**config.mk**
```make
export PLATFORM = asap7
export DESIGN_NAME = operand_fetch8_flat
export DESIGN_NICKNAME = d
export VERILOG_FILES = /design/src/rtl/m2m_pkg.sv /design/src/rtl/operand_fetch8_if.sv /design/src/rtl/operand_fetch8.sv /design/src/flat_wrapper.sv
export SDC_FILE = /design/constraint.sdc
export NUM_CORES = 1
export LEC_CHECK = 0
export BUFFER_PORTS_ARGS = -buffer_cell BUFx3_ASAP7_75t_R
export CAP_MARGIN = 25
export CORE_UTILIZATION = 56
export CORNER = WC
export DETAILED_ROUTE_END_ITERATION = 7
export PLACE_DENSITY = 0.86
export SYNTH_ARGS = -nofsm -noshare
export SYNTH_HDL_FRONTEND = slang
export SYNTH_SLANG_ARGS = --single-unit
export TNS_END_PERCENT = 1
```
**constraint.sdc**
```tcl
# times in ps, capacitances in fF
create_clock -name CLK -period 778 [get_ports CLK]
set_input_delay 38.9 -clock CLK [delete_from_list [all_inputs] [get_ports CLK]]
set_output_delay 38.9 -clock CLK [all_outputs]
set_load 10 [all_outputs]
```
**src/rtl/m2m_pkg.sv**
```systemverilog
// Shared types and default widths for the memory-to-memory datapath blocks.
package m2m_pkg;

   localparam int unsigned M2M_ADDR_W  = 8;
   localparam int unsigned M2M_DATA_W  = 8;
   localparam int unsigned FETCH_CNT_W = 16;

   typedef enum logic [2:0] {
      IDLE,
      RD_A,
      RD_B,
      CAP_B,
      DONE
   } fetch_state_t;

endpackage

```
**src/rtl/operand_fetch8_if.sv**
```systemverilog
// Request, memory and operand signals of the operand-fetch sequencer.
interface operand_fetch8_if
   import m2m_pkg::*;
#(
   parameter int unsigned ADDR_W = M2M_ADDR_W,
   parameter int unsigned DATA_W = M2M_DATA_W
);

   logic              start;
   logic [ADDR_W-1:0] addr_a;
   logic [ADDR_W-1:0] addr_b;
   logic [ADDR_W-1:0] mem_addr;
   logic              mem_rd;
   logic [DATA_W-1:0] mem_rdata;
   logic [DATA_W-1:0] operand_a;
   logic [DATA_W-1:0] operand_b;
   logic              load_en;
   logic              busy;

   modport slave (
      input  start, addr_a, addr_b, mem_rdata,
      output mem_addr, mem_rd, operand_a, operand_b, load_en, busy
   );

   modport master (
      output start, addr_a, addr_b, mem_rdata,
      input  mem_addr, mem_rd, operand_a, operand_b, load_en, busy
   );

endinterface

```
**src/rtl/operand_fetch8.sv**
```systemverilog
// Fetches two operands from synchronous-read memory and strobes them downstream.
// OPERAND_FETCH_STAT_EN adds a 16-bit completed-fetch counter on fetch_count.
module operand_fetch8
   import m2m_pkg::*;
#(
   parameter int unsigned ADDR_W = M2M_ADDR_W,
   parameter int unsigned DATA_W = M2M_DATA_W
) (
   input  logic                   CLK,
   input  logic                   reset_n,
   operand_fetch8_if.slave        bus
`ifdef OPERAND_FETCH_STAT_EN
   ,
   output logic [FETCH_CNT_W-1:0] fetch_count
`endif
);

   fetch_state_t      state_q, state_d;
   logic [ADDR_W-1:0] mem_addr_q, mem_addr_d;
   logic [ADDR_W-1:0] addr_b_q, addr_b_d;
   logic              mem_rd_q, mem_rd_d;
   logic              load_en_q, load_en_d;
   logic              busy_q, busy_d;
   logic [DATA_W-1:0] op_a_q, op_a_d;
   logic [DATA_W-1:0] op_b_q, op_b_d;

   // mem_addr_q doubles as the latched A address; B waits in addr_b_q.
   always_comb begin
      state_d    = state_q;
      mem_addr_d = mem_addr_q;
      addr_b_d   = addr_b_q;
      op_a_d     = op_a_q;
      op_b_d     = op_b_q;
      unique case (state_q)
         IDLE: begin
            if (bus.start) begin
               state_d    = RD_A;
               mem_addr_d = bus.addr_a;
               addr_b_d   = bus.addr_b;
            end
         end
         RD_A: begin
            state_d    = RD_B;
            mem_addr_d = addr_b_q;
         end
         RD_B: begin
            state_d = CAP_B;
            op_a_d  = bus.mem_rdata;
         end
         CAP_B: begin
            state_d = DONE;
            op_b_d  = bus.mem_rdata;
         end
         DONE:    state_d = IDLE;
         default: state_d = IDLE;
      endcase
      mem_rd_d  = (state_d == RD_A) || (state_d == RD_B);
      load_en_d = (state_d == DONE);
      busy_d    = (state_d != IDLE);
   end

   always_ff @(posedge CLK or negedge reset_n) begin
      if (!reset_n) begin
         state_q    <= IDLE;
         mem_addr_q <= '0;
         addr_b_q   <= '0;
         mem_rd_q   <= 1'b0;
         load_en_q  <= 1'b0;
         busy_q     <= 1'b0;
         op_a_q     <= '0;
         op_b_q     <= '0;
      end else begin
         state_q    <= state_d;
         mem_addr_q <= mem_addr_d;
         addr_b_q   <= addr_b_d;
         mem_rd_q   <= mem_rd_d;
         load_en_q  <= load_en_d;
         busy_q     <= busy_d;
         op_a_q     <= op_a_d;
         op_b_q     <= op_b_d;
      end
   end

   assign bus.mem_addr  = mem_addr_q;
   assign bus.mem_rd    = mem_rd_q;
   assign bus.load_en   = load_en_q;
   assign bus.busy      = busy_q;
   assign bus.operand_a = op_a_q;
   assign bus.operand_b = op_b_q;

`ifdef OPERAND_FETCH_STAT_EN
   logic [FETCH_CNT_W-1:0] cnt_q, cnt_d;

   // Counts on leaving DONE; wraps naturally at full scale.
   always_comb begin
      cnt_d = cnt_q;
      if (state_q == DONE) begin
         cnt_d = cnt_q + FETCH_CNT_W'(1);
      end
   end

   always_ff @(posedge CLK or negedge reset_n) begin
      if (!reset_n) begin
         cnt_q <= '0;
      end else begin
         cnt_q <= cnt_d;
      end
   end

   assign fetch_count = cnt_q;
`endif

endmodule

```
**src/flat_wrapper.sv**
```systemverilog
// flat-port wrapper written by rule: the top's interface ports become plain ports
module operand_fetch8_flat import m2m_pkg::*;
#(
   parameter int unsigned ADDR_W = M2M_ADDR_W,
   parameter int unsigned DATA_W = M2M_DATA_W
)
  (CLK, reset_n, bus_start, bus_addr_a, bus_addr_b, bus_mem_rdata, bus_mem_addr, bus_mem_rd, bus_operand_a, bus_operand_b, bus_load_en, bus_busy);
  operand_fetch8_if #(.ADDR_W(ADDR_W), .DATA_W(DATA_W)) bus_i ();
  input  logic CLK;
  input  logic reset_n;
  input wire logic [$bits(bus_i.start)-1:0] bus_start;
  input wire logic [$bits(bus_i.addr_a)-1:0] bus_addr_a;
  input wire logic [$bits(bus_i.addr_b)-1:0] bus_addr_b;
  input wire logic [$bits(bus_i.mem_rdata)-1:0] bus_mem_rdata;
  output wire logic [$bits(bus_i.mem_addr)-1:0] bus_mem_addr;
  output wire logic [$bits(bus_i.mem_rd)-1:0] bus_mem_rd;
  output wire logic [$bits(bus_i.operand_a)-1:0] bus_operand_a;
  output wire logic [$bits(bus_i.operand_b)-1:0] bus_operand_b;
  output wire logic [$bits(bus_i.load_en)-1:0] bus_load_en;
  output wire logic [$bits(bus_i.busy)-1:0] bus_busy;
  assign bus_i.start = bus_start;
  assign bus_i.addr_a = bus_addr_a;
  assign bus_i.addr_b = bus_addr_b;
  assign bus_i.mem_rdata = bus_mem_rdata;
  assign bus_mem_addr = bus_i.mem_addr;
  assign bus_mem_rd = bus_i.mem_rd;
  assign bus_operand_a = bus_i.operand_a;
  assign bus_operand_b = bus_i.operand_b;
  assign bus_load_en = bus_i.load_en;
  assign bus_busy = bus_i.busy;
  operand_fetch8 #(.ADDR_W(ADDR_W), .DATA_W(DATA_W)) u_core (.CLK(CLK), .reset_n(reset_n), .bus(bus_i));
endmodule
```
==> impl.org, run 1 <==
** Critical path
- At the worst endpoint, the required time is 828 ps.
- Setup Crit Path Kind :: reg -> reg
- Along the worst path, the maximum fanout reaches 24.
- Arrival time reported for the critical path endpoint :: 497 ps
- The worst setup path is captured at a register.
- CP startpoint kind :: register

** CTS
- Post CTS Setup Buffer Count :: 0
- Clock latency reported for the late side of the worst-skew pair :: 74 ps
- No sink is reached through more buffers than the 2 on the longest clock path.
- TritonCTS built the clock tree.
- Clock tree synthesis selected as its root buffer the cell BUFx2.
- Clock-pin slew reported for the worst setup and hold paths after clock tree synthesis :: 51 ps
- CTS H-tree depth :: 2
- TritonCTS created 5 clock buffers.
- Number of clock sinks :: 37

** Timing
- After routing, the total negative slack on setup checks comes to 0 ps.
- On the final layout, the worst hold slack is 4.86 ps.
- Min Tclk post-route :: 447 ps
- RSZ-0062 raised after global routing :: false
- Number of failing setup endpoints in the final timing report :: 0
- Worst setup slack after layout :: 331 ps
- The clock arrives with 5.70 ps of skew.
- Pins Over Slew Limit :: 0
- Worst slew margin relative to its limit :: 31.8%
- For this run, the top clock speed supported by timing is 2240 MHz.
- Crit share post-route :: 57.4%
- Transition time at the pin with the least slew margin :: 218 ps
- The final count of hold timing violations was 0.

** Finish
- 0 antenna diodes ended up in the layout.
- Synthesis-to-layout area growth :: 34.5%
- Post-route core utilization :: 77.1%
- The net count of the finished layout is 291.
- Fraction of layout cells with a size suffix above 1 :: 38.4%
- Fill cells :: 209
- Cell Count, Final, Fillers Out :: 311

** Pwr
- The worst-case IR drop observed on VDD is 1.57 mV.
- For this design the ratio of total power to cell area is 8220 nW/um^2.
- For this design the static power due to leakage is 297 nW.

** Yosys
- Largest family of logic cells by synthesized area :: compound AO/OA/AOI/OAI gates
- Summed over its instances, the top area cell type makes up 57.7% of the synthesized netlist area.
- Mapped cell area :: 24.3 sq um
- Of the total synthesized cell area, the portion taken by XOR and XNOR cells is 0%.
- Synthesis produced 161 cells.
- #FFs+latches synth :: 37
- Cell type with the largest total area after synthesis :: DFFASRHQNx1
- Summing the areas of all fa, ha and maj instances in the mapped netlist gives 0% of the synthesized area.
- Leading cell types by total area after synthesis :: DFFASRHQNx1 58%, INVx1 6.8%, AO21x1 5.8%
- Register area share after synthesis :: 57.7%
- Total of warnings raised by yosys :: 1
- Synthesized area divided by synthesized cell count :: 0.151 sq um
- Synthesis instantiated 24 different standard cells from the library.
- Summing the areas of all and, or, nand and nor instances in the mapped netlist gives 15.1% of the synthesized area.
- Of all flip-flops after synthesis, the portion carrying an async set or reset was 100%.
- The most used flip-flop cell after synthesis is DFFASRHQNx1.
- Fraction of the mapped netlist area in compound gates :: 15.5%

** Global routing
- Maximum number of pins on one net before global-route repair :: 37
- First-pass GRT wire length :: 733 um
- After global routing the overflow that remains totals 0.
- GRT Util Overall :: 7.94%
- Via count of the first global-routing pass :: 1608

** Route
- Across all layers, the routed design uses 1802 vias.
- For this block, the initial DRC count from the detailed router was 75.
- The detailed router put a total of 153 um of wire on M2.
- Vias per cell :: 5.79
- Drt pass-1 iters :: 3
- After detailed routing, the average wire length per cell comes to 1.49 um.
- Summed over all nets, wire length on M4 after detailed routing comes to 52 um.
- The routed design has 464 um of wire.
- For this run, design rule violations remaining after detail routing come to 0.
- M3 wirelength from detailed routing :: 219 um
- The count of nets left with antenna violations once routing finished came out at 0.

** Floorplan
- For this configuration, the core starts out at a cell density of 57.4%.
- I/O pin total :: 54
- The die covers 73.7 sq um.
- The total area inside the core boundary comes to 42.3 sq um.
- Number of standard-cell rows in the floorplan :: 24
- Die X-Extent :: 8.59 um
- Chip Height :: 8.59 um

** Placement
- Place WS :: 337 ps
- Number of cells after detailed placement :: 288
- IO buf count :: 53
- Routability Congestion :: 0.496
- Final HPWL from detailed placement :: 350 um

** Hold path
- Type of the tightest min-delay check :: in -> reg

** Run status
- The flow ran to the end, and the final reports show no timing, DRC or antenna violations.

** Flow run
- Max-cap violations in this run came to 0.
-- cells in the mapped netlist (2+ instances only) --
master / count
AND2x2: 9
AND4x1: 8
AO21x1: 16
AO221x1: 4
AO221x2: 4
BUFx2: 6
DFFASRHQNx1: 37
INVx1: 38
NOR2x1: 9
OA21x2: 8
OR3x1: 2
OR4x1: 8
-- stage by stage --
stage,power (mW),area (sq um)
6_report,0.269,32.7
5_1_grt,0.277,32.7
4_1_cts,0.268,32.2
3_5_place_dp,0.246,30.9
3_3_place_gp,0.244,30.9
2_1_floorplan,0.219,25.9
-- sequential cells by signal, indices dropped and copies added (netlist names) --
register and flops:
u_core.bus.mem_rd 1, u_core.bus.operand_b 8, u_core.bus.busy 1, u_core.state_q 2
u_core.bus.load_en 1, u_core.addr_b_q 8, u_core.bus.mem_addr 8, u_core.bus.operand_a 8
-- worst max-delay path: stages (launching register included) --
cell and delay [ps]:
DFFASRHQNx1 185, AND4x2 148, AND2x2 56, AO221x1 30
-- logic make-up after synthesis --
family	Yosys count
simple gates	39
compound gates	35
buf+inv	49
flops	37
other cells	1
-- where the power goes --
| group | internal, mW | leakage [nW] | switching, mW |
|---|---|---|---|
| sequential | 0.0758 | 88.2 | 0.0146 |
| clock | 0.00936 | 8.96 | 0.0129 |
| combinational | 0.0559 | 200 | 0.0998 |
-- final cells by class --
| class | instances | area, sq um | share of cell area [%] |
|---|---|---|---|
| Multi-Input combinational cell | 74 | 7.45 | 22.8 |
| Sequential cell | 37 | 14.0 | 42.9 |
| Tap cell | 48 | 1.40 | 4.29 |
| Timing Repair Buffer | 70 | 5.88 | 18.0 |
| Tie cell | 37 | 1.62 | 4.96 |
| Clock buffer | 6 | 0.569 | 1.74 |
| Inverter | 39 | 1.72 | 5.27 |
-- path summary, 6_finish.rpt --
| kind | from | endpoint | slack (ps) | cells after the start |
|---|---|---|---|---|
| worst max-delay path | u_core.state_q[0] | u_core.bus.mem_addr[2] | 331 | 3 |
| worst min-delay path | bus_mem_rdata[7] | u_core.bus.operand_a[7] | 5 | 3 |
| worst max register to register | u_core.state_q[0] | u_core.bus.mem_addr[2] | 331 | 3 |
| worst min register to register | u_core.bus.operand_a[2] | u_core.bus.operand_a[2] | 103 | 2 |
| max in group asynchronous | reset_n | u_core.bus.operand_a[6] | 653 | 4 |
| min in group asynchronous | reset_n | u_core.bus.operand_b[6] | 20 | 3 |
-- cells in the final DEF, fill, tap and decap left out, drive strengths merged, types with 8 or more instances in the layout --
cell and n:
TIEHI 37, INV 39, NOR2 9, AO21 17, DFFASRHQN 37, OR4 8
BUF 76, AND2 9, AND4 9, AO221 8, OA21 8
-- routing by layer --
metal,track usage [%],share of wire [%]
M2,17.5,33
M3,13.5,47
M4,3.02,11
M5,5.63,8.4
M6,0,0
M7,0,0
-- timing repair --
item	CTS	global route
setup endpoints to repair	0	0
hold buffers	11	6
resized for setup	0	0
endpoints found under the hold margin	45	6
No activity file was read; power rests on OpenSTA's default activity.
==> run 2: changes to the inputs <==
--- a/config.mk
+++ b/config.mk
@@ -7,10 +7,10 @@
 export LEC_CHECK = 0
 export BUFFER_PORTS_ARGS = -buffer_cell BUFx3_ASAP7_75t_R
 export CAP_MARGIN = 25
-export CORE_UTILIZATION = 56
+export CORE_UTILIZATION = 47
 export CORNER = WC
 export DETAILED_ROUTE_END_ITERATION = 7
-export PLACE_DENSITY = 0.86
+export PLACE_DENSITY = 0.78
 export SYNTH_ARGS = -nofsm -noshare
 export SYNTH_HDL_FRONTEND = slang
 export SYNTH_SLANG_ARGS = --single-unit
==> constraint.sdc (replaced) <==
# times in ps, capacitances in fF
create_clock -name CLK -period 360 [get_ports CLK]
set_input_delay 18 -clock CLK [delete_from_list [all_inputs] [get_ports CLK]]
set_output_delay 18 -clock CLK [all_outputs]
set_load 10 [all_outputs]
==> run 2 against run 1 <==
  * Via count is 6.1% higher
  * Power increased by 130%
  * Sequential cell count is the same
  * Largest cell class unchanged
  * Critical path type unchanged
  * Clock skew rose by 2.4 ps
==> impl.org, run 2 (synthesis gave the netlist of run 1 again) <==
** Hold path
- Type of the tightest min-delay check :: in -> reg (unchanged)

** Timing
- Worst setup slack after layout :: 10.1 ps (was 331 ps)
- Maximum clock frequency :: 2860 MHz (was 2240 MHz)
- Transition time at the pin with the least slew margin :: 235 ps (was 218 ps)
- Hold Vio Cnt, Final :: 0 (unchanged)
- Crit share post-route :: 97.2% (was 57.4%)
- Pins Over Slew Limit :: 0 (unchanged)
- RSZ-0062 raised after global routing :: false (unchanged)
- Worst slew margin relative to its limit :: 26.6% (was 31.8%)
- Number of failing setup endpoints in the final timing report :: 0 (unchanged)
- Worst clock skew on the final layout :: 8.10 ps (was 5.70 ps)
- The post-route minimum period was 350 ps (was 447 ps).
- The summed negative setup slack over all endpoints was 0 ps (unchanged).

** Run status
- Outcome: finished, final reports clean (unchanged).

** Floorplan
- Die X-Extent :: 9.19 um (was 8.59 um)
- The total core area was 50.0 sq um (was 42.3 sq um).
- Number of standard-cell rows in the floorplan :: 26 (was 24)
- The die outline height is 9.19 um (was 8.59 um).
- Overall die area :: 84.4 sq um (was 73.7 sq um)
- The initial cell density of the core is 48.5% (was 57.4%).
- The number of primary I/O pins came to 54 (unchanged).

** Pwr
- Peak ir drop on the vdd network :: 3.55 mV (was 1.57 mV)
- The reported leakage power came to 329 nW (was 297 nW).
- Power per Cell Area :: 17400 nW/um^2 (was 8220 nW/um^2)

** Route
- Vias per cell :: 5.61 (was 5.79)
- The average routed wire per standard cell is 1.42 um (was 1.49 um).
- The iteration count of the initial detailed-routing pass came to 3 (unchanged).
- The number of vias in the routed layout was 1912 (was 1802).
- Total wire length :: 483 um (was 464 um)
- The post-detailed-route DRC marker count was 0 (unchanged).
- The residual antenna-violating net count after detailed routing came to 0 (unchanged).
- Number of DRC markers after the initial detailed-route iteration :: 65 (was 75)

** CTS
- The number of post-CTS setup repair buffers was 0 (unchanged).
- CTS Root Buffer Type :: BUFx2 (unchanged)
- The source-to-sink clock delay at the later pin of the worst-skew pair was 79 ps (was 74 ps).
- Number of clock sinks :: 37 (unchanged)
- Number of buffers added by the clock tree synthesis step :: 5 (unchanged)
- CTS H-tree depth :: 2 (unchanged)
- The clock-pin slew on the worst setup and hold paths was 50 ps (was 51 ps).
- The TritonCTS clock tree is built (unchanged).
- Buffer levels on the longest clock path :: 2 (unchanged)

** Placement
- Place WS :: 20.7 ps (was 337 ps)
- Final HPWL from detailed placement :: 373 um (was 350 um)
- The routability congestion estimate from global placement came to 0.522 (was 0.496).
- IO buf count :: 53 (unchanged)

** Critical path
- CP startpoint kind :: register (unchanged)
- Largest driver fanout on the critical path :: 11 (was 24)
- The startpoint of the most critical setup path is u_core.state_q[1] (was u_core.state_q[0]).
- The reg-to-reg critical path startpoint is u_core.state_q[1] (was u_core.state_q[0]).
- The setup slack of the most critical reg-to-reg path came to 10 ps (was 331 ps).
- The data arrival at the endpoint of the critical path came to 401 ps (was 497 ps).
- Critical Path Sink Type :: register (unchanged)
- The worst reg-to-reg path cell count is 4 (was 3).
- Setup Crit Path Kind :: reg -> reg (unchanged)
- The endpoint of the worst-slack reg-to-reg timing path is u_core.bus.operand_b[3] (was u_core.bus.mem_addr[2]).
- Critical Path End :: u_core.bus.operand_b[3] (was u_core.bus.mem_addr[2])
- Required time of the critical path :: 411 ps (was 828 ps)

** Finish
- The number of fillers in the final layout is 282 (was 209).
- The final net count is 315 (was 291).
- The area of combinational cells with multiple inputs was 7.45 sq um (unchanged).
- Post-route core utilization :: 69.8% (was 77.1%)
- The number of antenna repair diodes is 0 (unchanged).
- Register Area :: 14.0 sq um (unchanged)
- Most common library cell in the layout ignoring fill and taps :: BUFx3 (unchanged)
- The area growth from synthesis to layout is 43.8% (was 34.5%).
- The proportion of layout cells with a drive suffix above 1 was 43.9% (was 38.4%).
- Leading cell types in the layout, fill and taps excluded: 52 x BUFx3, 46 x BUFx2, 38 x INVx1, 37 x DFFASRHQNx1, 37 x TIEHIx1 (was 53 x BUFx3, 38 x INVx1, 37 x DFFASRHQNx1, 37 x TIEHIx1, 22 x BUFx2).

** Global routing
- Via count of the first global-routing pass :: 1839 (was 1608)
- GRT Util Overall :: 7.50% (was 7.94%)
- Maximum number of pins on one net before global-route repair :: 38 (was 37)
- Global-route congestion overflow total :: 0 (unchanged)
- The first-pass GRT wire length came to 805 um (was 733 um).

** Flow run
- Max-cap violation count :: 0 (unchanged)
==> run 2: cell types whose count changed in the layout (fill, tap and decap cells not counted), sizes merged <==
| cell | delta |
|---|---|
| BUF | +26 |
==> run 2: what timing repair did <==
item	4_1_cts	5_1_grt
resized for setup	0	2
endpoints found under the setup margin	0	1
hold buffers	35	0
hold endpoints to repair	62	0
==> run 2: critical path, stage by stage, from the launching register on <==
cell and delay, ps:
DFFASRHQNx1 107, BUFx2 58, INVx1 25, AND3x1 77
OA21x2 52
==> run 2: cell type report <==
type | count | area share (%)
Inverter | 39 | 4.97
Tap cell | 52 | 4.34
Multi-Input combinational cell | 74 | 21.3
Clock buffer | 8 | 2.63
Sequential cell | 37 | 40.2
Timing Repair Buffer | 94 | 21.9
Tie cell | 37 | 4.63
==> run 2: per-layer routing <==
layer | routed length [um] | GRT usage [%] | up-vias
M7 | 0 | 0 | -
M4 | 42 | 2.49 | 43
M3 | 227 | 13.6 | 137
M5 | 43 | 5.16 | 0
M2 | 171 | 15.9 | 994
M6 | 0 | 0 | 0
M1 | - | - | 738
==> run 2: how the worst min path moves through the flow <==
stage | cells past startpoint | from | endpoint
CTS | 4 | bus_mem_rdata[2] | u_core.bus.operand_a[2]
floorplan | 0 | reset_n | u_core.addr_b_q[0]
detailed placement | 1 | reset_n | u_core.bus.operand_b[5]
finish | 4 | bus_mem_rdata[2] | u_core.bus.operand_a[2]
global placement | 1 | reset_n | u_core.bus.operand_b[5]
global route | 4 | bus_mem_rdata[2] | u_core.bus.operand_a[2]
==> run 2: per-stage QoR <==
| stage | instances | hold WS, ps | cell area, sq um | power [mW] |
|---|---|---|---|---|
| finish | 341 | 5.97 | 34.9 | 0.607 |
| global route | 341 | 1.88 | 34.9 | 0.625 |
| CTS | 341 | 5.74 | 34.9 | 0.607 |
| detailed placement | 298 | 52.4 | 31.4 | 0.540 |
| global placement | 298 | 51.1 | 31.4 | 0.535 |
| floorplan | 197 | -10.2 | 25.9 | 0.473 |
==> run 2: power breakdown <==
| group | switching (mW) | leakage (nW) | internal, mW | total [mW] |
|---|---|---|---|---|
| Combinational | 0.231 | 225 | 0.128 | 0.358 |
| Clock | 0.0297 | 15.6 | 0.0347 | 0.0645 |
| Sequential | 0.0198 | 88.2 | 0.164 | 0.184 |
==> run 3: changes to the inputs <==
--- a/config.mk
+++ b/config.mk
@@ -7,6 +7,7 @@
 export LEC_CHECK = 0
 export BUFFER_PORTS_ARGS = -buffer_cell BUFx3_ASAP7_75t_R
 export CAP_MARGIN = 25
+export CORE_ASPECT_RATIO = 1.4
 export CORE_UTILIZATION = 47
 export CORNER = WC
 export DETAILED_ROUTE_END_ITERATION = 7
==> run 3 against run 2 <==
  * Worst hold slack better by 7.2 ps
  * Critical path depth stayed put
  * Combinational power hardly changed
  * Fmax is 0.84% higher
  * Non-clock buffer count is 2 higher
  * Cell count is 3.2% higher
==> impl.org, run 3 (synthesis gave the netlist of run 1 again) <==
** Timing
- The maximum achievable frequency came to 2880 MHz (was 2860 MHz).
- Worst clock skew on the final layout :: 8.04 ps (was 8.10 ps)
- Min Tclk post-route :: 347 ps (was 350 ps)
- The transition time at the pin with the least slew margin is 238 ps (was 235 ps).
- The worst-case headroom to the max-slew limit came to 25.8% (was 26.6%).
- The number of pins exceeding their max-slew limit in the final report was 0 (unchanged).
- Worst setup slack after layout :: 13.0 ps (was 10.1 ps)
- The setup-violating endpoint count in the final report came to 0 (unchanged).
- Crit share post-route :: 96.4% (was 97.2%)
- Hold Vio Cnt, Final :: 0 (unchanged)

** Critical path
- Setup Crit Path Kind :: reg -> reg (unchanged)
- The highest cell delay on the worst timing path was 101 ps (was 107 ps).
- Largest driver fanout on the critical path :: 13 (was 11)
- The master of the slowest instance on the critical path was DFFASRHQNx1 (unchanged).
- The data required time at the worst endpoint was 410 ps (was 411 ps).
- The critical path endpoint category was a register (unchanged).
- The data arrival at the endpoint of the critical path came to 397 ps (was 401 ps).
- CP startpoint kind :: register (unchanged)
- The kind of cell with the highest combined delay on the critical path was flip-flops (unchanged).
- Count of buffer and inverter cells on the critical path :: 2 (unchanged)
- Critical path, cell by cell :: BUFx2 -> AND4x2 -> BUFx5 -> AO21x1 (was BUFx2 -> INVx1 -> AND3x1 -> OA21x2)

** Hold path
- The worst min-delay path category was in -> reg (unchanged).

** CTS
- The root buffer cell is BUFx2 (unchanged).
- Clock-pin slew reported for the worst setup and hold paths after clock tree synthesis :: 45 ps (was 50 ps)
- CTS H-tree depth :: 2 (unchanged)
- Clock latency reported for the late side of the worst-skew pair :: 75 ps (was 79 ps)
- The TritonCTS clock tree is built (unchanged).
- The buffer levels on the longest clock path is 2 (unchanged).
- Number of buffers added by the clock tree synthesis step :: 5 (unchanged)
- Number of clock sinks :: 37 (unchanged)

** Route
- Via count :: 1820 (was 1912)
- The detailed-route vias per instance was 5.17 (was 5.61).
- The number of design-rule violations left by the first detailed-router iteration is 84 (was 65).
- The post-detailed-route DRC marker count came to 0 (unchanged).
- The routed length on M2 is 144 um (was 171 um).
- The iteration count of the initial detailed-routing pass was 4 (was 3).
- M4 wirelength from detailed routing :: 35 um (was 42 um)
- The average routed wire per standard cell was 1.27 um (was 1.42 um).
- The total wirelength of the detailed-routed design was 447 um (was 483 um).
- Routed Antenna Nets :: 0 (unchanged)
- M3 wirelength from detailed routing :: 231 um (was 227 um)

** Placement
- Number of cells after detailed placement :: 309 (was 298)
- Routability Congestion :: 0.503 (was 0.522)
- Final HPWL from detailed placement :: 354 um (was 373 um)
- Place WS :: 27.8 ps (was 20.7 ps)
- IO buf count :: 53 (unchanged)

** Flow run
- The number of maximum-capacitance violations was 0 (unchanged).

** Pwr
- Internal Power :: 316 uW (was 326 uW)
- Fraction of power spent switching nets :: 46.5% (was 46.2%)
- The total power draw is 591 uW (was 607 uW).
- The power share of the clock group came to 8.0% (was 10.6%).
- The peak ir drop on the vdd network came to 3.15 mV (was 3.55 mV).
- The total power density per cell area is 16800 nW/um^2 (was 17400 nW/um^2).
- The power share of the sequential group came to 31.1% (was 30.3%).
- The net switching power figure came to 275 uW (was 280 uW).
- Leakage power total :: 331 nW (was 329 nW)
- Proportion of power drawn by combinational gates :: 60.9% (was 59.1%)

** Floorplan
- I/O pin total :: 54 (unchanged)
- Chip Height :: 10.5 um (was 9.19 um)
- The die area was 84.8 sq um (was 84.4 sq um).
- Die X-Extent :: 8.08 um (was 9.19 um)
- Starting Density :: 48.0% (was 48.5%)
- Number of standard-cell rows in the floorplan :: 31 (was 26)
- The total core area was 50.6 sq um (was 50.0 sq um).

** Run status
- Outcome :: finished, final reports clean (unchanged)

** Finish
- Leading cell types in the layout, fill and taps excluded :: 52 x BUFx3, 47 x BUFx2, 38 x INVx1, 37 x DFFASRHQNx1, 37 x TIEHIx1 (was 52 x BUFx3, 46 x BUFx2, 38 x INVx1, 37 x DFFASRHQNx1, 37 x TIEHIx1)
- The proportion of layout cells with a drive suffix above 1 came to 44.1% (was 43.9%).
- The area growth from synthesis to layout was 44.8% (was 43.8%).
- Area of combinational cells with multiple inputs :: 7.45 sq um (unchanged)
- Register Area :: 14.0 sq um (unchanged)
- The number of fillers in the final layout came to 282 (unchanged).
- Cell Count, Final, Fillers Out :: 352 (was 341)
- The number of antenna repair diodes was 0 (unchanged).
- Post-layout nets :: 317 (was 315)
- Most common library cell in the layout ignoring fill and taps :: BUFx3 (unchanged)

** Global routing
- GRT Util Overall :: 7.04% (was 7.50%)
- Maximum number of pins on one net before global-route repair :: 38 (unchanged)
- The first-pass GRT wire length was 765 um (was 805 um).
- The number of global-route vias before repair came to 1801 (was 1839).
- Global-route congestion overflow total :: 0 (unchanged)
[run 3: final timing paths]
kind	startpoint	endpoint	slack (ps)	depth (start not counted)
max	u_core.bus.load_en	u_core.addr_b_q[5]	13	4
min	bus_mem_rdata[1]	u_core.bus.operand_a[1]	13	4
max reg2reg	u_core.bus.load_en	u_core.addr_b_q[5]	13	4
min reg2reg	u_core.state_q[0]	u_core.state_q[1]	93	1
max in group asynchronous	reset_n	u_core.bus.operand_a[5]	275	3
min in group asynchronous	reset_n	u_core.bus.operand_b[1]	21	3
[run 3: power by group through the flow]
stage | clock network, mW | logic, mW | registers [mW]
6_report | 0.0473 | 0.360 | 0.184
2_1_floorplan | 0 | 0.288 | 0.185
3_5_place_dp | 0 | 0.353 | 0.187
4_1_cts | 0.0481 | 0.359 | 0.184
3_3_place_gp | 0 | 0.350 | 0.186
5_1_grt | 0.0510 | 0.373 | 0.187
[run 3: per-stage QoR]
step | hold WS (ps) | TNS [ps] | utilization [%] | cell area (sq um)
3_5_place_dp | 51.7 | 0 | 62.9 | 31.8
4_1_cts | 0.140 | 0 | 69.0 | 34.9
5_1_grt | 6.63 | -1.37 | 69.5 | 35.2
3_3_place_gp | 51.1 | 0 | 62.9 | 31.8
2_1_floorplan | -10.2 | 0 | - | 25.9
6_report | 13.2 | 0 | 69.5 | 35.2
[run 3: layout make-up]
cell class,instances,share of cell area (%)
Clock buffer,7,1.74
Inverter,39,4.89
Multi-Input combinational cell,74,21.2
Sequential cell,37,39.9
Tap cell,62,5.14
Tie cell,37,4.60
Timing Repair Buffer,96,22.6
[run 3: worst reg2reg max path, stage by stage (launching register included)]
cell	delay [ps]
DFFASRHQNx1	101
BUFx2	36
AND4x2	83
BUFx5	66
AO21x1	37
[run 3: repair_timing]
item,4_1_cts,5_1_grt
setup buffers,0,1
hold endpoints to repair,61,1
cloned,0,0
resized for setup,1,3
endpoints found under the setup margin,1,1
hold buffers,34,1
[run 3: routing by layer]
metal | vias up | part of all wire, % | global-route usage [%]
M4 | 41 | 7.8 | 2.17
M6 | 0 | 0 | 0
M5 | 0 | 8.1 | 3.86
M1 | 741 | - | -
M3 | 114 | 52 | 14.6
M7 | - | 0 | 0
M2 | 924 | 32 | 13.9
